===== config.mk =====
export PLATFORM = ihp-sg13g2
export DESIGN_NAME = nco_phase_acc
export DESIGN_NICKNAME = d
export VERILOG_FILES = /design/src/rtl/nco_phase_acc.sv
export SDC_FILE = /design/constraint.sdc
export NUM_CORES = 1
export LEC_CHECK = 0
export BUFFER_PORTS_ARGS = -buffer_cell sg13g2_buf_2
export CORE_MARGIN = 20
export CORE_UTILIZATION = 35
export CTS_CLUSTER_DIAMETER = 30
export CTS_CLUSTER_SIZE = 5
export DETAILED_ROUTE_END_ITERATION = 10
export SLEW_MARGIN = 20
export SYNTH_ARGS = -nofsm -noshare
export SYNTH_HDL_FRONTEND = slang
export SYNTH_SLANG_ARGS = --single-unit
export TNS_END_PERCENT = 10

===== constraint.sdc =====
create_clock -name clk -period 3.4 [get_ports clk]
set_input_delay 0.68 -clock clk [delete_from_list [all_inputs] [get_ports clk]]
set_output_delay 0.68 -clock clk [all_outputs]
set_load 0.02 [all_outputs]

===== src/rtl/nco_phase_acc.sv =====
// Phase accumulator NCO with a load/busy tuning-word handshake and optional
// wrap-synchronous word update. Define NCO_DITHER_EN to add LFSR phase dither.
module nco_phase_acc #(
    parameter int               ACC_W          = 32,
    parameter int               PHASE_W        = 10,
    parameter bit               UPDATE_ON_WRAP = 1'b1,
    parameter logic [ACC_W-1:0] RESET_TW       = '0
) (
    input  logic               clk,
    input  logic               reset_n,
    input  logic               ce,
    input  logic               phase_clr,
    input  logic [ACC_W-1:0]   tw_in,
    input  logic               tw_load,
    output logic               tw_busy,
    output logic [ACC_W-1:0]   tw_active,
    output logic [PHASE_W-1:0] phase_out,
    output logic               sq_out,
    output logic               wrap
);

    typedef enum logic {
        IDLE,
        PENDING
    } state_t;

    state_t             state_q;
    logic [ACC_W-1:0]   acc_q, acc_d;
    logic [ACC_W-1:0]   tw_active_q;
    logic [ACC_W-1:0]   tw_pend_q;
    logic [PHASE_W-1:0] phase_q, phase_d;
    logic               sq_q, sq_d;
    logic               wrap_q, wrap_d;
    logic [ACC_W:0]     sum;
    logic               apply_now;

    assign sum = {1'b0, acc_q} + {1'b0, tw_active_q};

    // A phase clear is always a legal update point, even in wrap-synchronous mode.
    always_comb begin
        apply_now = 1'b0;
        if (state_q == PENDING) begin
            if (phase_clr)
                apply_now = 1'b1;
            else if (UPDATE_ON_WRAP)
                apply_now = ce & sum[ACC_W];
            else
                apply_now = 1'b1;
        end
    end

    always_comb begin
        acc_d  = acc_q;
        wrap_d = 1'b0;
        if (phase_clr) begin
            acc_d = '0;
        end else if (ce) begin
            acc_d  = sum[ACC_W-1:0];
            wrap_d = sum[ACC_W];
        end
    end

`ifdef NCO_DITHER_EN
    localparam int         DITH_W    = (ACC_W - PHASE_W > 16) ? 16 : (ACC_W - PHASE_W);
    localparam logic [15:0] DITH_MASK = 16'hFFFF >> (16 - DITH_W);

    logic [15:0]      lfsr_q, lfsr_d;
    logic [ACC_W-1:0] dith_sum;

    always_comb begin
        lfsr_d = lfsr_q;
        if (ce)
            lfsr_d = {1'b0, lfsr_q[15:1]} ^ (lfsr_q[0] ? 16'hB400 : 16'h0000);
    end

    assign dith_sum = acc_q + ACC_W'(lfsr_q & DITH_MASK);

    always_ff @(posedge clk or negedge reset_n) begin
        if (!reset_n)
            lfsr_q <= 16'hACE1;
        else
            lfsr_q <= lfsr_d;
    end

    always_comb begin
        phase_d = dith_sum[ACC_W-1 -: PHASE_W];
        sq_d    = acc_q[ACC_W-1];
    end
`else
    always_comb begin
        phase_d = acc_q[ACC_W-1 -: PHASE_W];
        sq_d    = acc_q[ACC_W-1];
    end
`endif

    always_ff @(posedge clk or negedge reset_n) begin
        if (!reset_n) begin
            acc_q   <= '0;
            phase_q <= '0;
            sq_q    <= 1'b0;
            wrap_q  <= 1'b0;
        end else begin
            acc_q   <= acc_d;
            phase_q <= phase_d;
            sq_q    <= sq_d;
            wrap_q  <= wrap_d;
        end
    end

    // A load arriving on the apply edge becomes the next pending word.
    always_ff @(posedge clk or negedge reset_n) begin
        if (!reset_n) begin
            state_q     <= IDLE;
            tw_active_q <= RESET_TW;
            tw_pend_q   <= '0;
        end else begin
            case (state_q)
                IDLE: begin
                    if (tw_load) begin
                        tw_pend_q <= tw_in;
                        state_q   <= PENDING;
                    end
                end
                PENDING: begin
                    if (apply_now)
                        tw_active_q <= tw_pend_q;
                    if (tw_load)
                        tw_pend_q <= tw_in;
                    else if (apply_now)
                        state_q <= IDLE;
                end
                default: state_q <= IDLE;
            endcase
        end
    end

    assign tw_busy   = (state_q == PENDING);
    assign tw_active = tw_active_q;
    assign phase_out = phase_q;
    assign sq_out    = sq_q;
    assign wrap      = wrap_q;

endmodule


# Yosys cells after proc, flatten, opt, wreduce, memory -nomap -nowiden
# Index checks and enable logic that the tools add are counted.
# word_totals
output_inout_bits	45
in_bits	37
word_cells	23
regBits	109
# op_classes
n_bitwise	2
reduce_logical	2
mux	11
n_addsub	1
# op_table
cell	count
$mux W32	3
$add A32 B32 Y33	1
$mux W1	7
$pmux W1 S2	1
$reduce_and A2 Y1	1
$reduce_bool A2 Y1	1
$and A1 B1 Y1	1
$not A1 Y1	1

# Logic depth before layout (Yosys ltp)
# Gate-level depths: netlist of run 1.
# logic_depth
ltp_word	7
depth_mapped	17
ltp_nobuf	11

# Worst setup path after synthesis of run 1
# OpenSTA, ideal clock, no wires.
# synth_timing
path_type	reg-to-reg
start	register tw_active_q[6] (netlist: tw_active[6])
end	register acc_q[31]
setup_ns	0.122
stages_incl_launch_ff	16
n_path_buf	4
synth_period_minus_slack_ns	2.141
slack_ns	1.259
t_required_ns	3.278
arrival_time_ns	2.019
path_cell_list	dfrbpq_1 -> buf_8 -> or2_1 -> buf_4 -> nand4_1 -> and4_1 -> a221oi_1 -> buf_4 -> o21ai_1 -> buf_4 -> a21o_1 -> nand4_1 -> a221oi_1 -> mux2_1 -> a21oi_1 -> mux2_1
# synth_via
elab_chain_cells	3
# synth_lines
element	line	text
start: declaration	29	logic [ACC_W-1:0] tw_active_q;
start signal: assignment	126	tw_active_q <= tw_pend_q;
$add A32 B32 Y33	37	assign sum = {1'b0, acc_q} + {1'b0, tw_active_q};
$mux W32	57	end else if (ce) begin
$mux W32	55	if (phase_clr) begin
end signal: assignment	98	acc_q <= '0;
end signal: assignment	103	acc_q <= acc_d;
end: declaration	28	logic [ACC_W-1:0] acc_q, acc_d;
# No other way between the ends. The select of a mux whose other input is x is not followed.
# A chain may end at the register's enable or synchronous reset.

# Worst setup path in the final report of run 1
# layout_timing
start	register acc_q[4]
end	register tw_active_q[28] (netlist: tw_active[28])
# layout_via
elab_chain_cells	5
# layout_lines
element	line	text
$add A32 B32 Y33	37	
$and A1 B1 Y1	46	apply_now = ce & sum[ACC_W];
$mux W1	43	if (phase_clr)
$mux W1	42	if (state_q == PENDING) begin
$reduce_and A2 Y1 (no line)	--	
# No other way between the ends.

==> metrics.md, run 1 <==
| Metric | Value |
|---|---|
| Clock latency at the later pin of the worst-skew pair | `310 ps` |
| Reg-to-reg critical path endpoint | `tw_active[28]` |
| All-layer global routing usage | `0.0635` |
| HPWL after detailed placement | `19800 um` |
| Total leakage power | `approximately 1400 nW` |
| Reg2reg path depth | `15` |
| Slew @ Worst Pin | `530 ps` |
| Clock skew after layout | `11.0 ps` |
| Number of gates resized after cts | `0` |
| Slew Limit Headroom | `0.789` |
| Fraction of layout instances using a drive strength above 1 | `0.108` |
| Total of fill cells in the finished design | `approximately 2.2k` |
| Core footprint | `0.0352 sq mm` |
| Type of the worst setup path | `register to register` |
| Clk pin slew, worst setup/hold paths | `30 ps` |
| Inserted tap cell count | `0` |
| Die footprint | `0.0532 sq mm` |
| Synthesized area | `0.0127 sq mm` |
| Total negative slack | `0 ps` |
| Syn Area/Cell | `15.1 sq um` |
| Final number of hold-violating endpoints | `0` |
| Initial antenna violation count | `0` |
| Number of antenna cells inserted | `0` |
| Number of CTS-inserted buffers | `17` |
| Top cells by area in the synthesized netlist | `dfrbpq_1 (42%), mux2_1 (6.3%), nand3_1 (6.1%)` |
| Sequential element share of the synthesized area | `0.416` |
| Arrival time of data at the critical path endpoint | `a little under 3000 ps` |
| Final period util | `0.809` |
| Gr ovfl total | `0` |
| Initial cell density of the core | `0.362` |
| Die span in y | `231 um` |
| Start point of the worst min-delay path | `acc_q[30]` |
| Number of clock sinks | `108` |
| Critical Path Fanout Max | `7` |
| Detailed-routing iteration count for the pre-antenna-repair pass | `4` |
| Number of max-cap violations | `0` |
| # setup viols final | `0` |
| Largest net degree at the start of global routing | `17` |
| Final instance count without filler cells | `947` |
| Layout area overhead | `10.0%` |
| CTS tree | `built` |
| Class of the worst hold path | `register to register` |
| Mean routed wirelength per cell | `between 20 and 30 um` |
| Flop-to-flop setup slack | `650 ps` |
| Number of top-level design ports | `82` |
| Most used standard cell by instance count after synthesis | `dfrbpq_1` |
| DRC marker count from the first detailed-route iteration | `275` |
| Unrepaired setup endpoints after global routing | `no` |
| Largest voltage drop on the vdd net | `7.87 mV` |
| Post-placement cell count | `926` |
| Count of cells along the worst hold path | `0` |
| Via count normalized by instance count | `6.37` |
| Cell Pwr Density | `437 mW/mm^2` |
| Library cell occupying the most area in the post-synthesis netlist | `dfrbpq_1` |
| Maximum buffer depth of the clock tree | `2` |
| Final Slew Violations | `0` |
| Post-route cell area | `0.0140 sq mm` |
| Number of vias after detailed routing | `between 6k and 7k` |
| Crit. End Element | `register` |
| Placer Congestion | `0.505` |
| Number of different library cells in the post-synthesis netlist | `33` |
| Maximum operating frequency | `364 MHz` |
| Post-CTS Hold Buffers | `0` |
| Final hold slack | `255 ps` |
| Overall routed net length | `25400 um` |
| Warnings, synthesis | `1` |
| Number of max-fanout violations in the final report | `1` |
| Most instantiated cells after synthesis | `dfrbpq_1 (108), nor2_1 (101), nand3_1 (85)` |
| Syn Nets | `878` |
| Buffer cell driving the clock tree root | `buf_8` |
| Number of flip-flops and latches in the synthesized netlist | `108` |
| Buffers inserted during post-CTS setup optimization | `0` |
| Top_reg_cell synth | `dfrbpq_1` |
| Worst hold endpoint | `phase_out[8]` |
| Port Buf Inserts | `81` |
| Kind of start point of the critical path | `register` |
| Result of the run | `complete, but fails checks` |
| DRC viols | `0` |
| First-pass GRT wire length | `40200 um` |
| Min Tclk post-route | `around 2700 ps` |
| R2r startpoint | `acc_q[4]` |
| Failing checks | `max-fanout violations` |
| Cells after Synth | `between 800 and 900` |
| Area after detailed placement | `about 0.013 sq mm` |
| Required arrival time at the worst endpoint | `3580 ps` |
| Final net count | `a little under 1k` |
| Synth top area share | `0.416` |
| Horizontal extent of the die | `231 um` |
| ANT nets after route | `0` |
| CTS H-Tree Depth | `4` |
| Site row count | `49` |
| Vias in the first global route | `6134` |
[state kept, by name (all words and copies together) (netlist names)]
signal	flops
acc_q	32
phase_out	10
tw_active	32
tw_busy	1
tw_pend_q	32
wrap	1
[cell type report]
cell class / count / area, sq um / share of cell area
Multi-Input combinational cell: 617 / 6380 / 0.456
Inverter: 27 / 147 / 0.0105
Clock buffer: 17 / 749 / 0.0535
Clock inverter: 4 / 21.8 / 0.00156
Sequential cell: 108 / 5290 / 0.378
Timing Repair Buffer: 174 / 1410 / 0.101
[logic make-up (layout without fill, tap and decap cells)]
family | after synthesis | in the layout | synth area share
simple gates | 398 | 398 | 0.270
compound gates | 129 | 129 | 0.117
buf+inv | 116 | 222 | 0.0828
flops | 108 | 108 | 0.416
xor+xnor | 46 | 46 | 0.0525
mux | 44 | 44 | 0.0627
[metrics by stage]
step,power (mW),setup slack [ps],utilization
after floorplan,4.64,1260,-
after global placement,5.01,810,0.376
after detailed placement,5.06,685,0.376
after CTS,6.16,661,0.398
after global routing,6.51,337,0.398
final,6.12,650,0.398
[per-layer routing]
metal,part of all wire,vias to the layer above,global-route usage,routed length [um]
Metal1,-,3184,-,-
Metal2,0.54,2729,0.159,13700
Metal3,0.44,115,0.101,11100
Metal4,0.027,0,0.000407,680
Metal5,0,-,0,0
[layout by cell type, fill, tap and decap left out, types with 2 or more instances in the layout]
master	count
mux2_1	44
or2_1	43
and3_1	8
buf_1	93
nand3b_1	9
a21oi_1	31
a22oi_1	5
buf_2	81
nor3_1	25
or3_1	8
nand2b_1	7
buf_16	16
a21o_1	20
xnor2_1	31
nand4_1	3
nor2_1	101
nor4_1	8
nand3_1	85
or4_1	3
a221oi_1	41
dfrbpq_1	108
a21oi_2	2
xor2_1	15
and2_1	7
inv_1	31
nand2_1	76
o21ai_1	30
nor2b_1	12
[how the worst max path moves through the flow]
stage | end | start | cells after the start | slack, ps
3_5_place_dp | tw_active[28] | acc_q[4] | 15 | 680
3_3_place_gp | tw_active[27] | acc_q[4] | 15 | 810
6_report | tw_active[28] | acc_q[4] | 15 | 650
5_1_grt | tw_active[28] | acc_q[4] | 15 | 340
4_1_cts | tw_active[28] | acc_q[4] | 15 | 660
2_1_floorplan | acc_q[31] | tw_active[6] | 15 | 1260
[critical path, stage by stage (launching register included)]
cell,delay (ps)
dfrbpq_1,230
buf_1,150
nor4_1,60
nor4_1,170
nand3_1,120
a221oi_1,320
a22oi_1,290
a21o_1,160
nand4_1,100
a21oi_2,90
o21ai_1,250
buf_1,220
buf_1,150
buf_1,130
or2_1,100
nand3_1,60
[power by group]
group	internal, mW	switching [mW]
sequential	2.30	0.360
combinational	1.09	1.29
clock	0.708	0.371
total	4.10	2.02
Power figures use the tool's default switching activity.
==> run 2: changes to the inputs <==
- clock period: 3.4 -> 2.7 ns (I/O delays scaled with it)
==> metrics.md, run 2 (same netlist as run 1, synthesis figures left out) <==
| Metric | Value |
|---|---|
| Die footprint | `0.0532 sq mm` |
| Total leakage power | `1390 nW` |
| Result of the run | `complete, but fails checks` |
| Crit. End Element | `register` |
| Post-route cell area | `0.0140 sq mm` |
| Core footprint | `0.0352 sq mm` |
| Clock skew after layout | `around 3.8 ps` |
| Count of cells along the worst hold path | `0` |
| Kind of start point of the critical path | `register` |
| Total negative slack | `0 ps` |
| Flop-to-flop setup slack | `330 ps` |
| ANT nets after route | `0` |
| Via count normalized by instance count | `6.36` |
| First-pass GRT wire length | `approximately 40000 um` |
| Horizontal extent of the die | `231 um` |
| Number of max-fanout violations in the final report | `1` |
| Largest net degree at the start of global routing | `17` |
| Failing checks | `max-fanout violations` |
| Cell seen most often among critical-path stages | `buf_1` |
| CTS tree | `built` |
| Class of the worst hold path | `register to register` |
| Site row count | `49` |
| Detailed-routing iteration count for the pre-antenna-repair pass | `4` |
| Inserted tap cell count | `0` |
| Reg2reg path depth | `15` |
| GR Layer Usage Metal2 | `0.160` |
| Worst hold endpoint | `phase_out[9]` |
| DRC marker count from the first detailed-route iteration | `289` |
| Vias in the first global route | `6053` |
| Area after detailed placement | `between 0.01 and 0.015 sq mm` |
| Placer Congestion | `0.505` |
| Final net count | `between 900 and 1k` |
| Die span in y | `231 um` |
| Number of clock sinks | `108` |
| Critical Path Fanout Max | `8` |
| Metal3 Resource Use GR | `0.102` |
| Post-placement cell count | `927` |
| Number of max-cap violations | `0` |
| Buffer cell driving the clock tree root | `buf_8` |
| Stage delay of the slowest cell on the critical path | `240 ps` |
| Slew Limit Headroom | `0.849` |
| HPWL after detailed placement | `19700 um` |
| Final number of hold-violating endpoints | `0` |
| Slew @ Worst Pin | `378 ps` |
| Overall routed net length | `25300 um` |
| Number of antenna cells inserted | `0` |
| DRC viols | `0` |
| Final instance count without filler cells | `949` |
| Largest voltage drop on the vdd net | `5.57 mV` |
| Final period util | `0.879` |
| Gr ovfl total | `0` |
| Clk pin slew, worst setup/hold paths | `30 ps` |
| Final hold slack | `around 260 ps` |
| Register area | `roughly 0.0053 sq mm` |
| Maximum operating frequency | `422 MHz` |
| Number of CTS-inserted buffers | `17` |
| Highest-count cells in the layout ignoring fill and taps | `dfrbpq_1 (108), nor2_1 (101), buf_1 (90)` |
| Min Tclk post-route | `2370 ps` |
| Maximum buffer depth of the clock tree | `2` |
| Clock latency at the later pin of the worst-skew pair | `300 ps` |
| Unrepaired setup endpoints after global routing | `no` |
| Slowest CP cell | `dfrbpq_1` |
| Cell Pwr Density | `about 550 mW/mm^2` |
| Type of the worst setup path | `register to register` |
| All-layer global routing usage | `0.0639` |
| Arrival time of data at the critical path endpoint | `2540 ps` |
| Fraction of layout instances using a drive strength above 1 | `0.113` |
| Initial antenna violation count | `0` |
| Metal4 track utilization from global routing | `0` |
| Total of fill cells in the finished design | `2211` |
| Area of combinational cells with multiple inputs | `0.00638 sq mm` |
| Initial cell density of the core | `0.362` |
| Start point of the worst min-delay path | `acc_q[31]` |
| CTS H-Tree Depth | `4` |
| Overall Power | `7.74 mW` |
| # setup viols final | `0` |
| Port Buf Inserts | `81` |
| Most common cell after layout, fill and taps aside | `dfrbpq_1` |
| Top Usage Layer GRT | `Metal2` |
| Number of top-level design ports | `82` |
| Reg-to-reg critical path endpoint | `tw_active[22]` |
| Post-CTS Hold Buffers | `0` |
| Required arrival time at the worst endpoint | `2870 ps` |
| Ordered cell list for the critical path | `buf_1 > nor4_1 > nor4_1 > nand3_1 > a221oi_1 > buf_2 > o21ai_1 > a21o_1 > nand4_1 > a21oi_2 > o21ai_1 > buf_1 > buf_1 > or2_1 > nand3_1` |
| Number of vias after detailed routing | `6032` |
| Layout area overhead | `10.3%` |
| Final Slew Violations | `0` |
| R2r startpoint | `acc_q[5]` |
| Mean routed wirelength per cell | `between 20 and 30 um` |
-- run 2: where the power goes --
group          switching [mW]  total (mW)  internal (mW)
Clock                   0.468        1.36          0.892
Combinational            1.62        3.02           1.40
Sequential              0.461        3.36           2.90
Total                    2.55        7.74           5.19
-- run 2: layout make-up --
cell class	instances	share of cell area
Inverter	27	0.0105
Multi-Input combinational cell	617	0.454
Clock inverter	4	0.00155
Clock buffer	17	0.0534
Sequential cell	108	0.377
Timing Repair Buffer	176	0.103
-- run 2: timing repair --
item	in CTS	in global routing
setup buffers	0	1
endpoints found under the setup margin	0	11
resized for setup	0	0
-- run 2: through the flow --
step           setup WS [ps]   util
2_1_floorplan            559      -
3_3_place_gp             315  0.377
3_5_place_dp             240  0.377
4_1_cts                  196  0.399
5_1_grt                 77.4  0.399
6_report                 328  0.399
-- run 2: routing by layer --
layer | routed length [um] | up-vias
Metal1 | - | 3176
Metal2 | 13400 | 2752
Metal5 | 8 | -
Metal3 | 11200 | 102
Metal4 | 619 | 2
-- run 2: worst max-delay path, delay by kind of cell (launching register included) --
| kind | cells | cell delay, ps |
|---|---|---|
| AO/OA/AOI/OAI | 5 | 700 |
| buffers and inverters | 4 | 660 |
| AND/OR/NAND/NOR | 6 | 640 |
| flip-flops | 1 | 240 |
-- run 2: worst max path at each step --
stage | start | endpoint
after global placement | tw_active[4] | tw_active[13]
after CTS | tw_active[4] | tw_active[16]
final | acc_q[5] | tw_active[22]
after floorplan | tw_active[6] | acc_q[31]
after global routing | tw_active[12] | tw_active[22]
after detailed placement | tw_active[4] | tw_active[16]
==> run 3: changes to the inputs <==
- ABC_AREA: not set -> 1
==> metrics.md, run 3 <==
| Metric | Value |
|---|---|
| Largest net degree at the start of global routing | `17` |
| Initial cell density of the core | `0.356` |
| First-pass GRT wire length | `27600 um` |
| Worst hold endpoint | `phase_out[1]` |
| Final instance count without filler cells | `approximately 760` |
| Largest family of logic cells by synthesized area | `simple AND/OR/NAND/NOR gates` |
| Area after detailed placement | `~0.011 sq mm` |
| Simple-Gate Fraction of Synth Area | `0.281` |
| Class of the worst hold path | `register to register` |
| Detailed-routing iteration count for the pre-antenna-repair pass | `4` |
| Number of flip-flops and latches in the synthesized netlist | `108` |
| Most instantiated cells after synthesis | `dfrbpq_1 (108), nand2_1 (87), nand2_2 (86)` |
| Overall routed net length | `17700 um` |
| Mean routed wirelength per cell | `23.1 um` |
| Number of antenna cells inserted | `0` |
| Reg-to-reg critical path endpoint | `tw_active[26]` |
| Top cells by area in the synthesized netlist | `dfrbpq_1 (53%), nand2_2 (9.3%), nand2_1 (6.3%)` |
| DRC viols | `0` |
| Number of vias after detailed routing | `between 4k and 5k` |
| Highest-count cells in the layout ignoring fill and taps | `dfrbpq_1 (107), nand2_2 (88), nand2_1 (85), buf_2 (85), inv_1 (64)` |
| Site row count | `44` |
| Die span in y | `209 um` |
| Post-CTS Hold Buffers | `0` |
| Vias in the first global route | `4283` |
| Maximum buffer depth of the clock tree | `2` |
| Cells after Synth | `619` |
| Syn Area/Cell | `16.2 sq um` |
| Number of different library cells in the post-synthesis netlist | `22` |
| Final core occ | `0.425` |
| Kind of start point of the critical path | `register` |
| Horizontal extent of the die | `between 200 and 250 um` |
| Crit. End Element | `register` |
| Arrival time of data at the critical path endpoint | `~2800 ps` |
| Final period util | `0.951` |
| Library cell occupying the most area in the post-synthesis netlist | `dfrbpq_1` |
| Number of clock sinks | `about 110` |
| Start point of the worst min-delay path | `acc_q[23]` |
| Min Tclk post-route | `2570 ps` |
| Buffer cell driving the clock tree root | `buf_8` |
| Die footprint | `0.0438 sq mm` |
| Final hold slack | `221 ps` |
| Top_reg_cell synth | `dfrbpq_1` |
| Post-placement cell count | `~730` |
| Final number of hold-violating endpoints | `0` |
| Port Buf Inserts | `81` |
| HPWL after detailed placement | `13900 um` |
| Critical Path Fanout Max | `8` |
| Gr ovfl total | `0` |
| Multiplexer share of the synthesized area | `0.0580` |
| Via count normalized by instance count | `5.57` |
| Slew @ Worst Pin | `347 ps` |
| Initial antenna violation count | `0` |
| Sequential element share of the synthesized area | `0.528` |
| Final Slew Violations | `0` |
| Number of max-fanout violations in the final report | `1` |
| Unrepaired setup endpoints after global routing | `yes` |
| Number of max-cap violations | `0` |
| Clock latency at the later pin of the worst-skew pair | `310 ps` |
| R2r startpoint | `tw_active[0]` |
| Warnings, synthesis | `1` |
| Fraction of layout instances using a drive strength above 1 | `0.263` |
| Post-route cell area | `about 0.012 sq mm` |
| CTS tree | `built` |
| Slew Limit Headroom | `0.862` |
| Count of cells along the worst hold path | `0` |
| Result of the run | `complete, but fails checks` |
| Clock skew after layout | `15.5 ps` |
| Largest voltage drop on the vdd net | `5.15 mV` |
| Total of fill cells in the finished design | `1704` |
| DRC marker count from the first detailed-route iteration | `~150` |
| All-layer global routing usage | `0.0549` |
| Cell seen most often among critical-path stages | `nand2_2` |
| Required arrival time at the worst endpoint | `2890 ps` |
| Core footprint | `0.0281 sq mm` |
| Final net count | `799` |
| Cell Pwr Density | `401 mW/mm^2` |
| ANT nets after route | `0` |
| Most used standard cell by instance count after synthesis | `dfrbpq_1` |
| Synthesized area | `between 0.01 and 0.015 sq mm` |
| Inserted tap cell count | `0` |
| Stage delay of the slowest cell on the critical path | `around 190 ps` |
| XOR/XNOR share of the synthesized area | `0.0188` |
| Origin of the worst setup path | `tw_active[0]` |
| Flop-to-flop setup slack | `130 ps` |
| CTS H-Tree Depth | `4` |
| Placer Congestion | `slightly above 0.5` |
| Type of the worst setup path | `register to register` |
| Overall Power | `around 4.8 mW` |
| Total leakage power | `1090 nW` |
| Failing checks | `max-fanout violations` |
| Clk pin slew, worst setup/hold paths | `30 ps` |
| Most common cell after layout, fill and taps aside | `dfrbpq_1` |
| # setup viols final | `0` |
| Syn Nets | `656` |
| Synth top area share | `0.528` |
| Maximum operating frequency | `between 300 and 400 MHz` |
| Layout area overhead | `19.2%` |
| Number of top-level design ports | `around 80` |
| Slowest CP cell | `dfrbpq_1` |
| Post-synthesis compound-gate area fraction | `0.0596` |
| Number of CTS-inserted buffers | `17` |
| Reg2reg path depth | `37` |
run 3: cell count changes in the layout (fill, tap and decap cells not counted), sizes merged, moves of 27 or more:
cell and change:
inv +33, xnor2 -27, buf -31, or2 -40
nand2 +97, nor2 -47, a221oi -41
run 3: kinds of logic after synthesis:
kind of cell	Yosys count
AND/OR/NAND/NOR	320
flip-flops	108
buffers and inverters	81
AO/OA/AOI/OAI	65
multiplexers	32
XOR/XNOR	13
run 3: metrics by stage:
stage,worst slack (ps),setup TNS [ps]
3_3_place_gp,35.6,0
2_1_floorplan,151,0
4_1_cts,9.34,0
6_report,134,0
5_1_grt,-171,-4820
3_5_place_dp,-67.1,-1320
run 3: critical path: cells and delay by family, from the launching register on:
| kind | cells | cell delay [ps] |
|---|---|---|
| compound gates | 1 | 130 |
| simple gates | 34 | 1930 |
| buf+inv | 2 | 210 |
| flops | 1 | 190 |
run 3: worst max-delay path by stage:
| stage | endpoint | depth (start not counted) | slack (ps) |
|---|---|---|---|
| 5_1_grt | tw_active[15] | 37 | -170 |
| 3_5_place_dp | tw_active[27] | 36 | -70 |
| 2_1_floorplan | tw_active[12] | 37 | 150 |
| 4_1_cts | tw_active[31] | 36 | 9 |
| 6_report | tw_active[26] | 37 | 130 |
| 3_3_place_gp | tw_active[25] | 36 | 40 |
run 3: repair_timing:
action | 4_1_cts | 5_1_grt
cloned | 0 | 0
setup buffers | 2 | 16
pin swaps | 1 | 10
endpoints found under the setup margin | 30 | 35
resized for setup | 4 | 16
run 3: area by class of cell:
class / instances / area [sq um] / share of cell area
multi-input cells: 430 / 4180 / 0.350
clock buffers: 17 / 749 / 0.0628
clock inverters: 4 / 21.8 / 0.00182
inverters: 60 / 327 / 0.0274
flip-flops and latches: 108 / 5290 / 0.443
repair buffers: 145 / 1360 / 0.114
run 3: routing by layer:
layer,GRT usage,wire (um),up-vias,part of all wire
Metal1,-,-,2353,-
Metal3,0.0878,7580,57,0.43
Metal2,0.137,9680,1847,0.55
Metal5,0,0,-,0
Metal4,0.000201,418,0,0.024
run 3: report_power, final:
part           total [mW]  internal (mW)  switching (mW)
sequential           2.61           2.47           0.137
clock                1.33          0.891           0.442
combinational       0.841          0.366           0.475
